`src/rtl/cube_pkg.sv`:
```
// Shared width, step count and FSM encoding for the cube unit and its multiplier.
// Latency: n/a (declarations only).
// Backpressure: n/a.
package cube_pkg;

   localparam int W         = 16;
   localparam int MUL_STEPS = 16;
   localparam int CNT_W     = 5;

   typedef enum logic [1:0] {
      IDLE = 2'd0,
      SQ   = 2'd1,
      CUBE = 2'd2
   } state_t;

endpackage

```
`src/rtl/mult_shift.sv`:
```
// 16x16->32 unsigned shift-add multiplier, one multiplier bit per cycle, LSB first.
// Latency: loads on the i_start edge, then iterates on the next 16 edges; o_done is high during the last step.
// Backpressure: none; i_start always (re)loads, even while a multiply is still running.
module mult_shift
   import cube_pkg::*;
(
   input  logic           clk,
   input  logic           rst_n,
   input  logic           i_start,
   input  logic [W-1:0]   i_a,      // multiplicand
   input  logic [W-1:0]   i_b,      // multiplier, consumed LSB first
   output logic           o_done,
   output logic [2*W-1:0] o_prod
);

   logic [2*W-1:0] r_acc;
   logic [2*W-1:0] r_mcand;
   logic [W-1:0]   r_mplier;
   logic [CNT_W-1:0] r_cnt;
   logic           r_run;

   logic [2*W-1:0] w_addend;
   logic [2*W-1:0] w_sum;
   logic           w_last;

   // The one adder: current partial sum plus the multiplicand already shifted to bit i.
   assign w_addend = r_mplier[0] ? r_mcand : '0;
   assign w_sum    = r_acc + w_addend;
   assign w_last   = (r_cnt == CNT_W'(MUL_STEPS - 1));

   // Product is taken straight from the adder so the caller can use it on the final step's edge.
   assign o_done = r_run & w_last;
   assign o_prod = w_sum;

   // Load operands on start, otherwise advance one bit per cycle while running.
   always_ff @(posedge clk or negedge rst_n) begin
      if (!rst_n) begin
         r_acc    <= '0;
         r_mcand  <= '0;
         r_mplier <= '0;
         r_cnt    <= '0;
         r_run    <= 1'b0;
      end else if (i_start) begin
         r_acc    <= '0;
         r_mcand  <= {{W{1'b0}}, i_a};
         r_mplier <= i_b;
         r_cnt    <= '0;
         r_run    <= 1'b1;
      end else if (r_run) begin
         r_acc    <= w_sum;
         r_mcand  <= r_mcand << 1;
         r_mplier <= r_mplier >> 1;
         r_cnt    <= r_cnt + 1'b1;
         if (w_last) begin
            r_run <= 1'b0;
         end
      end
   end

endmodule

```
`src/rtl/cube_pow.sv`:
```
// Sequential cube: y_out = x_in^3 mod 2^16 plus overflow flag, using one time-shared multiplier.
// Latency: fixed 32 cycles from accepting edge to result edge; ready pulses one cycle.
// Backpressure: start is ignored while busy; a new start is accepted in the ready cycle.
module cube_pow
   import cube_pkg::*;
(
   input  logic         clk,
   input  logic         rst_n,
   input  logic         start,
   input  logic [W-1:0] x_in,
   output logic [W-1:0] y_out,
   output logic         overflow,
   output logic         ready,
   output logic         busy
);

   state_t         r_state;
   state_t         w_state_nxt;

   logic [W-1:0]   r_x;
   // Only the high half of x^2 is needed after the square step: the low half
   // goes straight into the second multiply on the same edge.
   logic           r_sq_hi;
   logic [W-1:0]   r_y;
   logic           r_ovf;
   logic           r_ready;
   logic           r_busy;

   logic           w_mul_start;
   logic [W-1:0]   w_mul_a;
   logic [W-1:0]   w_mul_b;
   logic           w_mul_done;
   logic [2*W-1:0] w_prod;
   logic           w_accept;
   logic           w_sq_ld;
   logic           w_finish;

   mult_shift u_mult (
      .clk     (clk),
      .rst_n   (rst_n),
      .i_start (w_mul_start),
      .i_a     (w_mul_a),
      .i_b     (w_mul_b),
      .o_done  (w_mul_done),
      .o_prod  (w_prod)
   );

   // State register.
   always_ff @(posedge clk or negedge rst_n) begin
      if (!rst_n) begin
         r_state <= IDLE;
      end else begin
         r_state <= w_state_nxt;
      end
   end

   // Next state and multiplier sequencing: square first, then square-low times x.
   always_comb begin
      w_state_nxt = r_state;
      w_mul_start = 1'b0;
      w_mul_a     = r_x;
      w_mul_b     = r_x;
      w_accept    = 1'b0;
      w_sq_ld     = 1'b0;
      w_finish    = 1'b0;
      case (r_state)
         IDLE: begin
            if (start) begin
               w_accept    = 1'b1;
               w_mul_start = 1'b1;
               w_mul_a     = x_in;
               w_mul_b     = x_in;
               w_state_nxt = SQ;
            end
         end
         SQ: begin
            if (w_mul_done) begin
               w_sq_ld     = 1'b1;
               w_mul_start = 1'b1;
               w_mul_a     = w_prod[W-1:0];
               w_mul_b     = r_x;
               w_state_nxt = CUBE;
            end
         end
         CUBE: begin
            if (w_mul_done) begin
               w_finish    = 1'b1;
               w_state_nxt = IDLE;
            end
         end
         default: begin
            w_state_nxt = IDLE;
         end
      endcase
   end

   // Operand capture, result registers and handshake flags.
   always_ff @(posedge clk or negedge rst_n) begin
      if (!rst_n) begin
         r_x     <= '0;
         r_sq_hi <= 1'b0;
         r_y     <= '0;
         r_ovf   <= 1'b0;
         r_ready <= 1'b0;
         r_busy  <= 1'b0;
      end else begin
         r_ready <= w_finish;
         if (w_accept) begin
            r_x    <= x_in;
            r_busy <= 1'b1;
         end else if (w_finish) begin
            r_busy <= 1'b0;
         end
         if (w_sq_ld) begin
            r_sq_hi <= |w_prod[2*W-1:W];
         end
         if (w_finish) begin
            r_y   <= w_prod[W-1:0];
            r_ovf <= r_sq_hi | (|w_prod[2*W-1:W]);
         end
      end
   end

   assign y_out    = r_y;
   assign overflow = r_ovf;
   assign ready    = r_ready;
   assign busy     = r_busy;

endmodule

```
`config.mk`:
```
export PLATFORM = asap7
export DESIGN_NAME = cube_pow
export DESIGN_NICKNAME = d
export VERILOG_FILES = /design/src/rtl/cube_pkg.sv /design/src/rtl/mult_shift.sv /design/src/rtl/cube_pow.sv
export SDC_FILE = /design/constraint.sdc
export NUM_CORES = 1
export LEC_CHECK = 0
export BUFFER_PORTS_ARGS = -buffer_cell BUFx2_ASAP7_75t_R
export CAP_MARGIN = 20
export CORE_MARGIN = 2
export CORE_UTILIZATION = 40
export CORNER = BC
export DETAILED_ROUTE_END_ITERATION = 7
export HOLD_SLACK_MARGIN = 15.0
export PLACE_DENSITY = 0.64
export SLEW_MARGIN = 10
export SYNTH_ARGS = -nofsm -noshare
export SYNTH_HDL_FRONTEND = slang
export SYNTH_SLANG_ARGS = --single-unit
export TNS_END_PERCENT = 20
```
`constraint.sdc`:
```
# times in ps, capacitances in fF
create_clock -name clk -period 1560 [get_ports clk]
set_clock_uncertainty 10 [all_clocks]
set_input_delay 312 -clock clk [delete_from_list [all_inputs] [get_ports clk]]
set_output_delay 312 -clock clk [all_outputs]
set_load 2 [all_outputs]
```
# Yosys cells after proc, flatten, opt, wreduce, memory -nomap -nowiden
# Index checks and enable logic that the tools add are counted.
# op_classes
shift	0
n_addsub	2
n_reduce_logical	5
bitwise_logic	2
div_mod_pow	0
order_cmp	0
n_mux	28
multipliers	0
eq_ne	6
# ops
cell	count
2-to-1 mux 32 bit	5
2-to-1 mux 16 bit	5
adder 32 bit	1
one-hot mux 16 bit (2 select lines)	1
OR reduction 16 bit	1
2-to-1 mux 1 bit	10
2-to-1 mux 5 bit	2
2-to-1 mux 2 bit	3
one-hot mux 2 bit (3 select lines)	1
adder 5 x 1 -> 5 bit (second input constant)	1
== test 5 x 4 -> 1 bit (second input constant)	1
inequality test 2 x 1 -> 1 bit (second input constant)	2
nonzero test 2 bit	2
AND reduction 3 bit	1
== test 2 x 1 -> 1 bit (second input constant)	1
== test 2 bit (second input constant)	1
logical NOT 2 bit	1
inequality test 2 bit (second input constant)	1
one-hot mux 1 bit (2 select lines)	1
bitwise AND 1 bit	1
OR 1 bit	1
# word_totals
ff_bits	124
mem_bits_rw	0
latchBits	0
n_memories	0
rom_bits	0
wordCells	55

# Depth between registers and ports, before layout
# Gate-level depths: netlist (run 1).
# depth
ltp_word	6
depth_mapped	18
ltp_nobuf	12

# Hierarchy
# A second synthesis (run 1) with hierarchy kept.
# hier_totals
hier_cells	1045
area_unflattened_um2	138.612
# modules_own_cells
mod	area_per_inst_um2	instances	cells_each	seq_area_each_um2
mult_shift	109.904	1	847	32.601
cube_pow	28.708	1	198	14.405

# Worst setup path after synthesis (run 1)
# Ideal clock, no wire load.
# synth_timing
kind	reg2reg
from	reg u_mult.r_mplier[0]
to	reg r_ovf, in the netlist overflow
stages_incl_launch_ff	19
n_path_buf	6
required_ps	1544.7
setup_slack_ps	1051.8
arrival_time_ps	492.9
setup_time_ps	5.3
path_cell_list	DFFASRHQNx1 -> BUFx2 -> BUFx2 -> BUFx3 -> BUFx2 -> BUFx2 -> BUFx2 -> OR2x2 -> FAx1 -> INVx1 -> OR4x1 -> OA21x2 -> AO32x1 -> AO21x1 -> OA221x2 -> XNOR2x1 -> OR5x1 -> OR5x1 -> OA22x2
# synth_via
elab_chain_cells	4
# synth_lines
element	line	text
from (decl)	mult_shift.sv:18	logic [W-1:0] r_mplier;
from (signal assigned)	mult_shift.sv:46	r_mplier <= i_b;
from (signal assigned)	mult_shift.sv:52	r_mplier <= r_mplier >> 1;
2-to-1 mux 32 bit	mult_shift.sv:27	assign w_addend = r_mplier[0] ? r_mcand : '0;
adder 32 bit	mult_shift.sv:28	assign w_sum = r_acc + w_addend;
OR reduction 16 bit	cube_pow.sv:119	r_ovf <= r_sq_hi | (|w_prod[2*W-1:W]);
OR 1 bit	cube_pow.sv:119	
to (signal assigned)	cube_pow.sv:119	
to (decl)	cube_pow.sv:25	logic r_ovf;
# No other way between the ends.
# A chain may end at the register's enable or synchronous reset.

# Worst setup path in the final report (run 1)
# layout_timing
from	in start
to	reg u_mult.r_mcand[5]
# layout_via
elab_chain_cells	3
elab_cells_between_ends	6
# layout_lines
element	line	text
from (decl)	cube_pow.sv:9	input logic start,
2-to-1 mux 16 bit or 2-to-1 mux 1 bit (tied branches)	cube_pow.sv:68	if (start) begin
one-hot mux 16 bit (2 select lines) or one-hot mux 1 bit (2 select lines) (tied branches)	cube_pow.sv:66	case (r_state)
2-to-1 mux 32 bit or nonzero test 2 bit (tied branches)	-	
to (signal assigned)	mult_shift.sv:45	r_mcand <= {{W{1'b0}}, i_a};
to (signal assigned)	mult_shift.sv:51	r_mcand <= r_mcand << 1;
to (decl)	mult_shift.sv:17	logic [2*W-1:0] r_mcand;
# Parallel ways exist; a longest one is shown, timed or not.

==> results.json, run 1 <==
{
  "status": "completed",
  "critPathLaunchType": "input port",
  "synth_flop_cell": "DFFASRHQNx1",
  "drive_gt1_frac": 0.305,
  "crit_arrival_ps": 616,
  "synth_area_leader_cell": "DFFASRHQNx1",
  "yosysWarnings": 1,
  "routed_wl_um": 3180,
  "hpwl_um": 2220,
  "postCtsSetupBuffers": 0,
  "synth_common_cells": "124 x DFFASRHQNx1, 102 x INVx1, 84 x BUFx2",
  "finalCriticalPeriod_ps": 573,
  "cpMostUsedCell": "BUFx3",
  "synth_top_area_frac": 0.339,
  "crit_path_end_kind": "flop",
  "syn_inst": 1027,
  "hold_buffers": 0,
  "gp_congestion": 0.550,
  "ir_worst_vdd_mv": 1.47,
  "yosysMostFrequentCell": "DFFASRHQNx1",
  "dieWidth_um": 22.6,
  "path_buf_inv": 3,
  "post_dp_cell_area_um2": 144,
  "cp_slowest_cell": "NOR2x1",
  "rsz0062_at_grt": "false",
  "nFillCells": 1703,
  "vias": 10200,
  "setup_violations": 0,
  "maxCapViolCount": 0,
  "viasPerCell": 8.07,
  "ant_nets": 0,
  "async_flop_share": 1.00,
  "drc": 0,
  "ys_seq_elements": 124,
  "clockBufferDepth": 2,
  "crit_chain": "BUFx2 > AND3x1 > BUFx3 > NOR2x1 > BUFx3 > AO32x1 > AO221x1",
  "antenna_cells": 0,
  "layout.nets": 1140,
  "drt-initial-drc-count": 372,
  "worstPathRequired_ps": 1603,
  "stdcell_count": 1269,
  "tns_ps": 0,
  "ys_types": 46,
  "max_freq_mhz": 1740,
  "p_leak_nw": 81.6,
  "htree_levels": 4,
  "critPathMaxFanout": 53,
  "clock-root-buffer": "BUFx4",
  "cts_resized": 0,
  "cts_buffers": 17,
  "critPathMaxStageDelay_ps": 96,
  "core_area_um2": 340,
  "grt_pass1_wl_um": 4850,
  "critical_path_class": "input port to flop",
  "area_delta_synth_final_pct": 8.77,
  "multi_input_area_um2": 80.1,
  "io_buffers": 37,
  "cts.clk_slew.worst_paths_ps": 13,
  "io_pins": 38,
  "start_util": 0.408,
  "die_h_um": 22.6,
  "clock_latency_ps": 65,
  "slew_viol_final": 0,
  "rows": 68,
  "hold_violations": 0,
  "wire_per_inst_um": 2.51,
  "cpLargestDelayFamily": "simple AND/OR/NAND/NOR gates",
  "fin_area_um2": 151,
  "placed_cells": 1235,
  "dr.pass1.iters": 4,
  "relSlewSlack": 0.304,
  "fin_util": 0.444,
  "min_path_type": "flop to flop",
  "period_share": 0.367,
  "ff_latch_area_um2": 47.0,
  "die-area_um2": 512,
  "synth_seq_area_share": 0.339,
  "grt_overflow": 0,
  "synth_area_um2": 139,
  "cts_tree": "built",
  "grt_pass1_vias": 8734,
  "grtUsageTotal": 0.0737,
  "design_power_total_mw": 0.817,
  "syn_area_per_cell_um2": 0.135,
  "p_per_area_mw_per_mm2": 5410,
  "synth.area.top_cells": "DFFASRHQNx1 34%, XNOR2x2 8.0%, BUFx2 4.4%",
  "worst_slew_pin_slew_ps": 223,
  "cts.sinks": 124,
  "grt_max_degree": 140
}
power breakdown:
group	internal [mW]	switching, mW	total [mW]
clock network	0.0802	0.0593	0.140
logic	0.219	0.202	0.421
registers	0.170	0.0855	0.256
worst paths after layout:
path                       slack, ps                 end               start  depth (start not counted)
min reg2reg                       28  u_mult.r_mplier[6]  u_mult.r_mplier[6]                          1
max reg2reg                     1026            overflow  u_mult.r_mplier[0]                         12
min                               28  u_mult.r_mplier[6]  u_mult.r_mplier[6]                          1
max in group asynchronous       1175              r_x[7]               rst_n                          3
min in group asynchronous        254  u_mult.r_mcand[20]               rst_n                          2
max                              987   u_mult.r_mcand[5]               start                          7
cells by family (layout without fill, tap and decap cells):
| group | Yosys count | after routing | synth area share |
|---|---|---|---|
| AOI/OAI and AO/OA | 287 | 287 | 0.253 |
| xor gates and xnor gates | 73 | 73 | 0.0847 |
| adders and majority gates | 28 | 28 | 0.0270 |
| buffers and inverters | 196 | 179 | 0.0833 |
| DFF | 124 | 124 | 0.339 |
| other | 1 | 124 | 0.000315 |
| and+or+nand+nor | 318 | 318 | 0.212 |
sequential cells by signal (all words and copies together) (netlist names), 2 cells and up:
name / cells
u_mult.r_mplier: 16
u_mult.r_cnt: 5
u_mult.r_mcand: 32
r_x: 16
u_mult.r_acc: 32
y_out: 16
r_state: 2
stage by stage:
| stage | setup slack (ps) | hold slack [ps] |
|---|---|---|
| floorplan | 1052 | 25.9 |
| global placement | 944 | 27.3 |
| detailed placement | 943 | 27.5 |
| CTS | 1003 | 27.7 |
| global route | 978 | 28.4 |
| finish | 987 | 27.6 |
layer usage:
metal,routed length (um),global-route usage
M2,1280,0.186
M3,1500,0.139
M4,354,0.0201
M5,51,0.0141
M6,0,0
M7,0,0
placed cells by master (no fill, tap or decap), types with 3 or more instances in the layout:
master | synthesis | final
AOI21x1 | 22 | 22
OR2x2 | 52 | 52
BUFx3 | 6 | 4
AO211x2 | 8 | 8
MAJx2 | 27 | 27
OA211x2 | 9 | 9
TIEHIx1 | 1 | 124
AO32x1 | 39 | 39
OA31x2 | 4 | 4
BUFx10 | 0 | 16
OAI22x1 | 12 | 12
INVx1 | 102 | 102
AND3x1 | 22 | 22
OAI21x1 | 29 | 29
AND4x1 | 11 | 11
AOI211x1 | 3 | 3
OR4x1 | 28 | 28
AO31x2 | 4 | 4
DFFASRHQNx1 | 124 | 124
NOR2x1 | 65 | 65
OR5x1 | 25 | 25
OR3x1 | 49 | 49
NAND3x1 | 4 | 4
NAND2x1 | 22 | 22
OA21x2 | 34 | 34
AO21x1 | 68 | 68
BUFx2 | 84 | 36
AO22x1 | 5 | 5
AO221x1 | 27 | 27
AND2x2 | 38 | 38
AO33x2 | 8 | 8
AO222x2 | 4 | 4
XNOR2x1 | 3 | 3
XNOR2x2 | 69 | 69
OA22x2 | 6 | 6
INVx5 | 0 | 5
final cells by class:
cell class / instances / share of cell area
Clock buffer: 21 / 0.0277
Clock inverter: 11 / 0.0116
Inverter: 103 / 0.0300
Multi-Input combinational cell: 706 / 0.531
Sequential cell: 124 / 0.312
Tap cell: 136 / 0.0263
Tie cell: 124 / 0.0360
Timing Repair Buffer: 44 / 0.0259
Power figures use the tool's default switching activity.
==> inputs of run 2 (changes only) <==
Clock period 1560 ps to 530 ps, I/O delays scaled along.
==> results.json, run 2 (synthesis results as in run 1) <==
{
  "wl_m2_um": 1300,
  "tns_ps": 0,
  "clock-root-buffer": "BUFx4",
  "final_cell_mix": "124 x DFFASRHQNx1, 124 x TIEHIx1, 102 x INVx1",
  "cts_resized": 0,
  "switching_share": 0.430,
  "maxCapViolCount": 0,
  "timing.rr.start": "u_mult.r_mplier[0]",
  "dr.pass1.iters": 4,
  "worstPathRequired_ps": 576,
  "drc": 0,
  "area_delta_synth_final_pct": 8.37,
  "holdWs_ps": 27.5,
  "grt_pass1_wl_um": 4920,
  "crit_chain": "BUFx6f > NOR2x1 > XNOR2x2 > NAND2x1 > OAI21x1 > AOI221x1 > OA211x2 > XNOR2x2 > OR5x1 > OR5x1 > OA22x2",
  "crit_arrival_ps": 448,
  "clock_latency_ps": 64,
  "ir_worst_vdd_mv": 4.01,
  "power_frac_comb": 0.519,
  "r2r_end": "overflow",
  "io_buffers": 37,
  "grtUsageTotal": 0.0747,
  "routed_wl_um": 3190,
  "min_path_type": "flop to flop",
  "cts.clk_slew.worst_paths_ps": 14,
  "p_clk_frac": 0.168,
  "p_int_mw": 1.36,
  "hpwl_um": 2260,
  "largestRegisters": "u_mult.r_acc: 32 flops, u_mult.r_mcand: 32 flops",
  "ant_nets": 0,
  "worst-r2r-setup-slack_ps": 129,
  "start_util": 0.408,
  "dieWidth_um": 22.6,
  "vias": 10300,
  "m4_length_um": 306,
  "critical_path.endpoint": "overflow",
  "power_frac_seq": 0.314,
  "wire_per_inst_um": 2.51,
  "relSlewSlack": 0.536,
  "p_leak_nw": 81.1,
  "nFillCells": 1655,
  "crit_path_end_kind": "flop",
  "cts_tree": "built",
  "layout.nets": 1144,
  "ff2ff_path_depth": 11,
  "drive_gt1_frac": 0.307,
  "max_freq_mhz": 2490,
  "cts.sinks": 124,
  "critPathLaunchType": "flop",
  "clockBufferDepth": 2,
  "hold_violations": 0,
  "post_dp_cell_area_um2": 145,
  "p_switching_mw": 1.03,
  "postCtsSetupBuffers": 0,
  "grt_max_degree": 89,
  "rsz0062_at_grt": "false",
  "hold_buffers": 0,
  "rows": 68,
  "cts_buffers": 17,
  "antenna_cells": 0,
  "p_per_area_mw_per_mm2": 15900,
  "drt-initial-drc-count": 298,
  "crit_start": "u_mult.r_mplier[0]",
  "status": "completed",
  "gp_congestion": 0.572,
  "critical_path_class": "flop to flop",
  "core_area_um2": 340,
  "grt_pass1_vias": 8975,
  "fin_area_um2": 150,
  "die-area_um2": 512,
  "htree_levels": 4,
  "viasPerCell": 8.08,
  "critPathMaxStageDelay_ps": 59,
  "critPathMaxFanout": 88,
  "setup_violations": 0,
  "period_share": 0.758,
  "slew_viol_final": 0,
  "grt_overflow": 0,
  "wl_m3_um": 1550,
  "worst_slew_pin_slew_ps": 148,
  "die_h_um": 22.6,
  "cp_slowest_cell": "DFFASRHQNx1",
  "io_pins": 38,
  "finalCriticalPeriod_ps": 401
}
-- run 2: area by class of cell --
cell class,instances,area [um2],share of cell area
clock inverters,12,1.65,0.0110
tie cells,124,5.42,0.0361
well taps,136,3.97,0.0264
flip-flops and latches,124,47.0,0.313
multi-input cells,706,80.1,0.533
repair buffers,48,3.73,0.0248
clock buffers,20,3.91,0.0260
inverters,103,4.52,0.0301
-- run 2: per-stage QoR --
step | setup slack, ps | utilization | total power [mW] | std cells
4_1_cts | 130 | 0.442 | 2.38 | 1273
2_1_floorplan | 21.8 | - | 1.89 | 1150
3_3_place_gp | 144 | 0.426 | 1.97 | 1241
3_5_place_dp | 141 | 0.426 | 1.98 | 1241
5_1_grt | 122 | 0.442 | 2.47 | 1273
6_report | 129 | 0.442 | 2.39 | 1273
-- run 2: worst max-delay path, delay by kind of cell (launching register included) --
kind,cells,cell delay (ps)
simple gates,4,99
compound gates,4,98
flops,1,59
xor+xnor,2,49
buf+inv,1,38
-- run 2: worst min-delay path by stage --
stage                       from  endpoint  slack, ps  depth (start not counted)
after floorplan           r_x[6]    r_x[6]         26                          1
after global placement    r_x[8]    r_x[8]         27                          1
after detailed placement  r_x[8]    r_x[8]         27                          1
after CTS                 r_x[8]    r_x[8]         28                          1
after global routing      r_x[8]    r_x[8]         28                          1
final                     r_x[8]    r_x[8]         27                          1
-- run 2: power by group through the flow --
stage | registers (mW) | logic [mW] | clock network, mW
3_5_place_dp | 0.754 | 1.23 | 0
5_1_grt | 0.762 | 1.28 | 0.418
6_report | 0.748 | 1.24 | 0.400
4_1_cts | 0.747 | 1.23 | 0.406
2_1_floorplan | 0.586 | 1.31 | 0
3_3_place_gp | 0.751 | 1.22 | 0
-- run 2: routing by layer --
layer | share of wire | track usage | vias up
M7 | 0 | 0 | -
M6 | 0 | 0 | 0
M5 | 0.013 | 0.0131 | 0
M4 | 0.096 | 0.0177 | 52
M3 | 0.49 | 0.146 | 621
M2 | 0.41 | 0.186 | 5886
M1 | - | - | 3733
